### config.mk
export PLATFORM = asap7
export DESIGN_NAME = tile_match_ctrl
export DESIGN_NICKNAME = d
export VERILOG_FILES = /design/src/rtl/tile_pkg.sv /design/src/rtl/hold_timer.sv /design/src/rtl/tile_match_ctrl.sv
export SDC_FILE = /design/constraint.sdc
export NUM_CORES = 1
export LEC_CHECK = 0
export BUFFER_PORTS_ARGS = -buffer_cell BUFx4_ASAP7_75t_R
export CAP_MARGIN = 20
export CELL_PAD_IN_SITES_DETAIL_PLACEMENT = 1
export CELL_PAD_IN_SITES_GLOBAL_PLACEMENT = 2
export CORE_MARGIN = 0.75
export CORE_UTILIZATION = 40
export CORNER = TC
export CTS_CLUSTER_SIZE = 16
export DETAILED_ROUTE_END_ITERATION = 10
export PLACE_DENSITY = 0.86
export RECOVER_POWER = 100
export SLEW_MARGIN = 20
export SYNTH_ARGS = -nofsm -noshare
export SYNTH_HDL_FRONTEND = slang
export SYNTH_SLANG_ARGS = --single-unit
### constraint.sdc
# times in ps, capacitances in fF
create_clock -name gameClk -period 510 [get_ports gameClk]
set_input_delay 25.5 -clock gameClk [delete_from_list [all_inputs] [get_ports gameClk]]
set_output_delay 25.5 -clock gameClk [all_outputs]
set_load 1 [all_outputs]
### src/rtl/tile_pkg.sv
// Shared definitions for the tile matching game: sequencer states, board size,
// and the power-on colour layout that the colour RAM reloads on reset.
package tile_pkg;

    localparam int NUM_TILES = 16;
    localparam int IDX_W = $clog2(NUM_TILES);
    localparam logic [7:0] MATCH_COLOR_DEFAULT = 8'hFF;

    typedef enum logic [3:0] {
        INIT, IDLE1, RD1, CAP1, IDLE2, RD2, CAP2, CMP, WR1, WR2, WREND, HOLD, DONE
    } state_t;

    // Every colour appears on exactly two tiles and none equals MATCH_COLOR.
    function automatic logic [7:0] init_color(input logic [IDX_W-1:0] idx);
        logic [7:0] color;
        case (idx)
            4'd0, 4'd4:   color = 8'h3C;
            4'd1, 4'd5:   color = 8'hC8;
            4'd2, 4'd3:   color = 8'hE0;
            4'd6, 4'd7:   color = 8'h1F;
            4'd8, 4'd9:   color = 8'hA5;
            4'd10, 4'd11: color = 8'h07;
            4'd12, 4'd13: color = 8'h5A;
            default:      color = 8'hF0;
        endcase
        return color;
    endfunction

endpackage

### src/rtl/hold_timer.sv
// Loadable down-counter that times how long a mismatched pair stays face-up.
module hold_timer #(
    parameter logic [23:0] SHOW_TICKS = 24'd12_500_000
) (
    input  logic clk,
    input  logic rst,
    input  logic load,
    input  logic enable,
    output logic expired
);

    localparam int W = $clog2(SHOW_TICKS + 1);

    logic [W-1:0] count;

    always_ff @(posedge clk or posedge rst) begin
        if (rst) begin
            count <= '0;
        end else if (load) begin
            count <= SHOW_TICKS[W-1:0];
        end else if (enable && count != '0) begin
            count <= count - W'(1);
        end
    end

    // Flags the tick that takes the count to zero, so a load of N gives N enabled cycles.
    assign expired = (count <= W'(1));

endmodule

### src/rtl/tile_match_ctrl.sv
// Game sequencer: reads two selected tiles from the colour RAM, compares them,
// marks and overwrites matches, and hides mismatched pairs after a delay.
module tile_match_ctrl
    import tile_pkg::*;
#(
    parameter logic [23:0] SHOW_TICKS  = 24'd12_500_000,
    parameter logic [4:0]  INIT_WAIT   = 5'd18,
    parameter logic [7:0]  MATCH_COLOR = MATCH_COLOR_DEFAULT,
    parameter logic [3:0]  NUM_PAIRS   = 4'd8
) (
    input  logic                 gameClk,
    input  logic                 resetn,
    input  logic                 sel,
    input  logic [IDX_W-1:0]     cursor,
    output logic [IDX_W-1:0]     ramAddr,
    output logic [7:0]           ramWrite,
    output logic                 ramWe,
    input  logic [7:0]           ramRead,
    output logic [NUM_TILES-1:0] revealed,
    output logic [NUM_TILES-1:0] matched,
    output logic [3:0]           pairs,
    output logic [7:0]           moves,
    output logic                 gameOver,
    output logic                 busy
);

    state_t state, state_next;

    logic [4:0]       init_count;
    logic [IDX_W-1:0] idx1, idx2;
    logic [7:0]       col1, col2;
    logic             accept;
    logic             take1, take2, cap1, cap2, wr1, wr2, wrend, hide;
    logic             timer_load, timer_en, timer_expired;

    assign accept = sel && !revealed[cursor];

    hold_timer #(
        .SHOW_TICKS(SHOW_TICKS)
    ) u_hold_timer (
        .clk    (gameClk),
        .rst    (resetn),
        .load   (timer_load),
        .enable (timer_en),
        .expired(timer_expired)
    );

    always_ff @(posedge gameClk or posedge resetn) begin
        if (resetn) begin
            state <= INIT;
        end else begin
            state <= state_next;
        end
    end

    always_comb begin
        state_next = state;
        take1      = 1'b0;
        take2      = 1'b0;
        cap1       = 1'b0;
        cap2       = 1'b0;
        wr1        = 1'b0;
        wr2        = 1'b0;
        wrend      = 1'b0;
        hide       = 1'b0;
        timer_load = 1'b0;
        timer_en   = 1'b0;
        case (state)
            INIT:  if (init_count == INIT_WAIT - 5'd1) state_next = IDLE1;
            IDLE1: if (accept) begin take1 = 1'b1; state_next = RD1; end
            RD1:   state_next = CAP1;
            CAP1:  begin cap1 = 1'b1; state_next = IDLE2; end
            IDLE2: if (accept) begin take2 = 1'b1; state_next = RD2; end
            RD2:   state_next = CAP2;
            CAP2:  begin cap2 = 1'b1; state_next = CMP; end
            CMP: begin
                if (col1 == col2) begin
                    state_next = WR1;
                end else begin
                    timer_load = 1'b1;
                    state_next = HOLD;
                end
            end
            WR1:   begin wr1 = 1'b1; state_next = WR2; end
            WR2:   begin wr2 = 1'b1; state_next = WREND; end
            WREND: begin
                wrend      = 1'b1;
                state_next = (pairs + 4'd1 == NUM_PAIRS) ? DONE : IDLE1;
            end
            HOLD: begin
                timer_en = 1'b1;
                if (timer_expired) begin
                    hide       = 1'b1;
                    state_next = IDLE1;
                end
            end
            DONE:    state_next = DONE;
            default: state_next = INIT;
        endcase
    end

    // Datapath registers; the FSM strobes above decide which of them move each cycle.
    always_ff @(posedge gameClk or posedge resetn) begin
        if (resetn) begin
            init_count <= '0;
            idx1       <= '0;
            idx2       <= '0;
            col1       <= '0;
            col2       <= '0;
            ramAddr    <= '0;
            ramWrite   <= '0;
            ramWe      <= 1'b0;
            revealed   <= '0;
            matched    <= '0;
            pairs      <= '0;
            moves      <= '0;
        end else begin
            if (state == INIT) init_count <= init_count + 5'd1;
            if (take1) begin
                idx1    <= cursor;
                ramAddr <= cursor;
            end
            if (take2) begin
                idx2    <= cursor;
                ramAddr <= cursor;
            end
            if (cap1) begin
                col1           <= ramRead;
                revealed[idx1] <= 1'b1;
            end
            if (cap2) begin
                col2           <= ramRead;
                revealed[idx2] <= 1'b1;
                if (moves != 8'hFF) moves <= moves + 8'd1;
            end
            if (wr1) begin
                ramAddr       <= idx1;
                ramWrite      <= MATCH_COLOR;
                ramWe         <= 1'b1;
                matched[idx1] <= 1'b1;
                matched[idx2] <= 1'b1;
            end
            if (wr2) ramAddr <= idx2;
            if (wrend) begin
                ramWe <= 1'b0;
                pairs <= pairs + 4'd1;
            end
            if (hide) begin
                revealed[idx1] <= 1'b0;
                revealed[idx2] <= 1'b0;
            end
        end
    end

    assign gameOver = (pairs == NUM_PAIRS);
    assign busy     = (state != IDLE1) && (state != IDLE2);

endmodule

==> results of run 1 <==
## flip-flops by register name, summed over array words and instances (netlist names)
signal and count:
col1 8, matched 16, ramWe 1, idx2 4, ramAddr 4, state 4
ramWrite 1, revealed 16, init_count 5, moves 8, u_hold_timer.count 24, col2 8
pairs 4, idx1 4
## cell usage after synthesis, types with 10 or more instances
master	n	area, um2
AND4x1	12	1.22
AND3x1	17	1.49
DFFASRHQNx1	107	40.6
XNOR2x2	12	1.92
XOR2x2	18	2.89
OR3x1	34	2.97
OA211x2	24	2.80
AO32x1	17	1.98
NAND2x1	48	4.20
AOI21x1	23	2.68
NOR2x1	20	1.75
OA21x2	37	3.78
AND2x2	38	3.32
AO21x1	33	2.89
INVx1	75	3.28
BUFx2	24	1.75
OR4x1	10	1.02
## critical path, stage by stage (launching register included)
cell	delay [ps]
DFFASRHQNx1	98
INVx1	47
OR4x1	56
BUFx2	54
OR4x1	48
OA211x2	37
AOI21x1	13
## final timing paths
check / startpoint / to / cells past startpoint
max in group asynchronous: resetn / matched[7] / 6
min in group asynchronous: resetn / u_hold_timer.count[22] / 4
min reg2reg: u_hold_timer.count[5] / u_hold_timer.count[5] / 1
max reg2reg: state[3] / revealed[12] / 6
min: cursor[3] / idx1[3] / 3
max: state[3] / revealed[12] / 6
## power by group through the flow
| stage | Clock (W) | Combinational (W) | Sequential, W |
|---|---|---|---|
| after floorplan | 0 | 0.000503 | 0.000446 |
| after detailed placement | 0 | 0.000572 | 0.000494 |
| after global placement | 0 | 0.000566 | 0.000491 |
| final | 0.000145 | 0.000573 | 0.000487 |
| after CTS | 0.000148 | 0.000576 | 0.000487 |
| after global routing | 0.000156 | 0.000603 | 0.000496 |
## routing by layer
metal	vias to the layer above	track usage	wire length [um]
M5	2	0.0256	56
M6	0	0	0
M1	2312	-	-
M3	310	0.179	944
M2	3555	0.201	729
M4	52	0.0181	144
M7	-	0	0
## cell type report
| class | instances | area [um2] |
|---|---|---|
| Multi-Input combinational cell | 387 | 40.8 |
| Clock inverter | 2 | 0.190 |
| Fill cell | 1409 | 113 |
| Sequential cell | 107 | 40.6 |
| Timing Repair Buffer | 95 | 9.05 |
| Clock buffer | 13 | 1.68 |
| Tie cell | 107 | 4.68 |
| Inverter | 76 | 3.32 |
| Tap cell | 108 | 3.15 |
## cell families after synthesis
kind of cell,count (synthesis),synth area share
compound gates,157,0.198
xor+xnor,32,0.0584
fa+ha+maj,1,0.00149
buf+inv,114,0.0789
flops,107,0.459
other cells,1,0.000495
simple gates,197,0.204
## cells in the final DEF (no fill, tap or decap)
cell type	netlist	layout
AO32x1	17	17
AO21x1	33	33
NAND3x1	4	4
DFFASRHQNx1	107	107
BUFx10	0	2
AOI22x1	2	2
INVx1	75	76
MAJx2	1	1
BUFx8	0	2
XOR2x2	18	18
OA21x2	37	37
AND3x1	17	17
AO221x1	5	5
NAND2x1	48	48
AO22x1	1	1
BUFx4	1	82
AND4x1	12	12
AND2x2	38	38
AOI21x1	23	23
OAI21x1	7	7
OR5x1	3	3
OA31x2	1	1
AND5x1	1	1
INVx3	0	1
AOI221x1	2	2
TIEHIx1	1	107
OR4x1	10	10
NOR2x1	20	20
AO221x2	1	1
XNOR2x1	2	2
AO33x2	4	4
INVx6	0	1
OA211x2	24	24
BUFx2	24	22
OR3x1	34	34
XNOR2x2	12	12
NOR2x2	1	1
OR2x2	9	9
## stage by stage
stage                     instance area [um2]  utilization
after floorplan                          93.0            -
after global placement                    100        0.463
after detailed placement                  100        0.463
after CTS                                 103        0.476
after global routing                      103        0.478
final                                     103        0.478
## what timing repair did
| item | in CTS | in global routing |
|---|---|---|
| endpoints found under the setup margin | 0 | 0 |
| resized for setup | 0 | 0 |
| hold buffers | 13 | 5 |
| hold endpoints to repair | 16 | 22 |
==> impl_metrics.toml, run 1 <==
[outcome]
status = "complete, no violations"

[yosys]
ys_warn_count = 1
async_flop_share = 1.00
avgSynthCellArea_um2 = 0.145
synthCells = 609
synth_cell_types = 38
synth_seq_area_share = 0.459
synth_area_um2 = 88.4
synthFlopType = "DFFASRHQNx1"
synth_seq_cells = 107

[placed_design]
dpl.cell_count = 860
numPortBuffers = 73
dp_hpwl_um = 1370
post-place-ws_ps = 139
gp_congestion = 0.554

[sta]
period_needed_ps = 381
slew_violations = 0
setup_ws_ps = 129
rsz0062_at_grt = "false"
tns_ps = 0
worstMarginPinSlew_ps = 187
fin_crit_sh = 0.747
hold_viol = 0
clock-skew-final_ps = 5.37
hold_ws_ps = 13.6
slew_headroom = 0.416
max_freq_mhz = 2630
final-setup-viol-count = 0

[grt]
grt_pass1_wl_um = 3000
grt_max_degree = 80
grt_pass1_vias = 5918
grt_use_total = 0.0867
overflow = 0

[layout]
syn_to_final_growth_pct = 17.0
antennaDiodeCount = 0
drive_gt1_frac = 0.325
stdcell_count = 895
final_nets = 798

[die]
die_w_um = 16.4
core-area_um2 = 217
rows = 54
die_y_um = 16.4
start_util = 0.408
io_pins = 74
dieArea_um2 = 268

[worst_setup_path]
crit_path_start_kind = "flip-flop"
worstPathRequired_ps = 558
r2r_slack_ps = 129
crit_path_max_fanout = 24
end_kind = "flip-flop"
worstSetupPathType = "flip-flop to flip-flop"
cp.arrival_ps = 429

[power_and_ir_drop]
vdd_ir_drop_max_v = 0.00286
pwr-share-comb = 0.476
clkPwrFrac = 0.120
intPower_w = 0.000745
p_seq_frac = 0.404
power.total_w = 0.00120
p_per_area_mw_per_mm2 = 11600
p_sw_frac = 0.381
leakage_nw = 72.1
p_sw_w = 0.000459

[clocking]
cts_setup_buffers = 0
path_clk_slew_ps = 29
numClockSinks = 107
cts_buffers = 9
cts_tree = "done"
clock_latency_ps = 68
cts_root_buf = "BUFx4"
htree_levels = 3
clk_path_buf_depth = 2

[hold_path]
worstHoldPathType = "input port to flip-flop"

[drt]
first_pass_iters = 4
drc = 0
postRouteAntennaNets = 0
via_count = 6231
vias_per_cell = 6.96
drt_iter0_drc = 167
routed_wl_um = 1870
drt-wirelength-per-cell_um = 2.09

[run]
maxCapViolCount = 0
(Power assumes the default switching activity.)
==> run 2, diff against run 1 <==
- clock period: 510 -> 380 ps (I/O delays scaled with it)
==> impl_metrics.toml, run 2 (synthesis results as in run 1) <==
[outcome]
status = "complete, but fails checks"
violations = "max-capacitance violations, max-slew violations"

[drt]
first_pass_iters = 4
routed_wl_um = 1950
vias_per_cell = 7.06
drt_iter0_drc = 154
drc = 0
drt-wirelength-per-cell_um = 2.16
postRouteAntennaNets = 0
via_count = 6359

[power_and_ir_drop]
leakage_nw = 72.4
clkPwrFrac = 0.109
p_sw_w = 0.000623
p_seq_frac = 0.393
intPower_w = 0.000994
vdd_ir_drop_max_v = 0.00353
pwr-share-comb = 0.498
p_per_area_mw_per_mm2 = 15600
power.total_w = 0.00162
p_sw_frac = 0.385

[hold_path]
worstHoldPathType = "input port to flip-flop"
worstHoldStart = "cursor[2]"

[placed_design]
numPortBuffers = 73
dpl.cell_count = 868
post-place-ws_ps = 64.2
gp_congestion = 0.560
dp_hpwl_um = 1430

[clocking]
clk_path_buf_depth = 2
clock_latency_ps = 67
numClockSinks = 107
htree_levels = 3
cts-hold-fix-buffers = 17
cts_setup_buffers = 0
cts_buffers = 9
path_clk_slew_ps = 29
cts_root_buf = "BUFx4"
cts_tree = "done"
cts_resized = 0

[worst_setup_path]
crit_end = "revealed[12]"
regToRegEndpoint = "revealed[12]"
critPathLaunch = "state[1]"
rr_startpoint = "state[1]"
critPathSlowestCell = "DFFASRHQNx1"
critical_path.cell_chain = "BUFx2 -> OR4x1 -> BUFx2 -> OR4x1 -> OA211x2 -> AOI21x1"
slowest_delay_ps = 73
reg2regPathDepth = 6
r2r_slack_ps = 35
worstSetupPathType = "flip-flop to flip-flop"
cp.arrival_ps = 394
worstPathRequired_ps = 428
end_kind = "flip-flop"
crit_path_start_kind = "flip-flop"
crit_path_max_fanout = 25

[sta]
period_needed_ps = 345
rsz0062_at_grt = "false"
setup_ws_ps = 34.9
hold_ws_ps = 6.69
slew_headroom = -0.532
hold_viol = 0
worstMarginPinSlew_ps = 490
slew_violations = 58
final-setup-viol-count = 0
fin_crit_sh = 0.908
tns_ps = 0
max_freq_mhz = 2900
clock-skew-final_ps = 4.99

[layout]
regMostFlops = "u_hold_timer.count"
stdcell_count = 901
antennaDiodeCount = 0
reg_top3 = "u_hold_timer.count x24, matched x16, revealed x16"
drive_gt1_frac = 0.330
final_nets = 804
final_cell_mix = "DFFASRHQNx1, TIEHIx1, BUFx4, INVx1, NAND2x1"
syn_to_final_growth_pct = 17.3
largest_reg_flops = 24

[grt]
grt_use_total = 0.0899
grt_pass1_wl_um = 3100
grt_pass1_vias = 6071
grt_max_degree = 58
overflow = 0

[die]
io_pins = 74
start_util = 0.408
die_w_um = 16.4
die_y_um = 16.4
rows = 54
core-area_um2 = 217
dieArea_um2 = 268

[run]
maxCapViolCount = 1
==> run 2: critical path, delay by kind of cell, from the launching register on <==
family                 cells  cell delay (ps)
AND/OR/NAND/NOR            2               99
buffers and inverters      2               97
flip-flops                 1               73
AO/OA/AOI/OAI              2               51
==> run 2: metrics by stage <==
| stage | utilization | area (um2) |
|---|---|---|
| after CTS | 0.480 | 104 |
| final | 0.479 | 104 |
| after detailed placement | 0.467 | 101 |
| after global placement | 0.467 | 101 |
| after global routing | 0.479 | 104 |
| after floorplan | - | 93.0 |
==> run 2: per-layer routing <==
metal / GRT usage / routed length (um) / vias to the layer above
M3: 0.189 / 1000 / 364
M4: 0.0170 / 158 / 51
M7: 0 / 0 / -
M5: 0.0222 / 39 / 0
M6: 0 / 0 / 0
M1: - / - / 2324
M2: 0.210 / 747 / 3620
==> run 2: worst min path at each step <==
| stage | to | slack (ps) | cells after the start |
|---|---|---|---|
| after floorplan | col1[0] | 30 | 1 |
| after global placement | col2[0] | 55 | 2 |
| after detailed placement | col1[2] | 55 | 2 |
| after CTS | idx2[3] | 3 | 3 |
| after global routing | idx2[2] | 2 | 3 |
| final | idx2[2] | 7 | 3 |
==> run 2: power by group through the flow <==
stage | combinational [W] | clock (W) | sequential, W
CTS | 0.000812 | 0.000180 | 0.000636
finish | 0.000805 | 0.000176 | 0.000636
detailed placement | 0.000805 | 0 | 0.000646
global placement | 0.000795 | 0 | 0.000642
floorplan | 0.000675 | 0 | 0.000598
global route | 0.000843 | 0.000191 | 0.000647
==> run 2: layout make-up <==
cell class,instances,area (um2)
repair buffers,101,9.54
flip-flops and latches,107,40.6
tie cells,107,4.68
clock buffers,14,1.52
clock inverters,1,0.0875
multi-input cells,387,40.8
fillers,1421,113
well taps,108,3.15
inverters,76,3.32
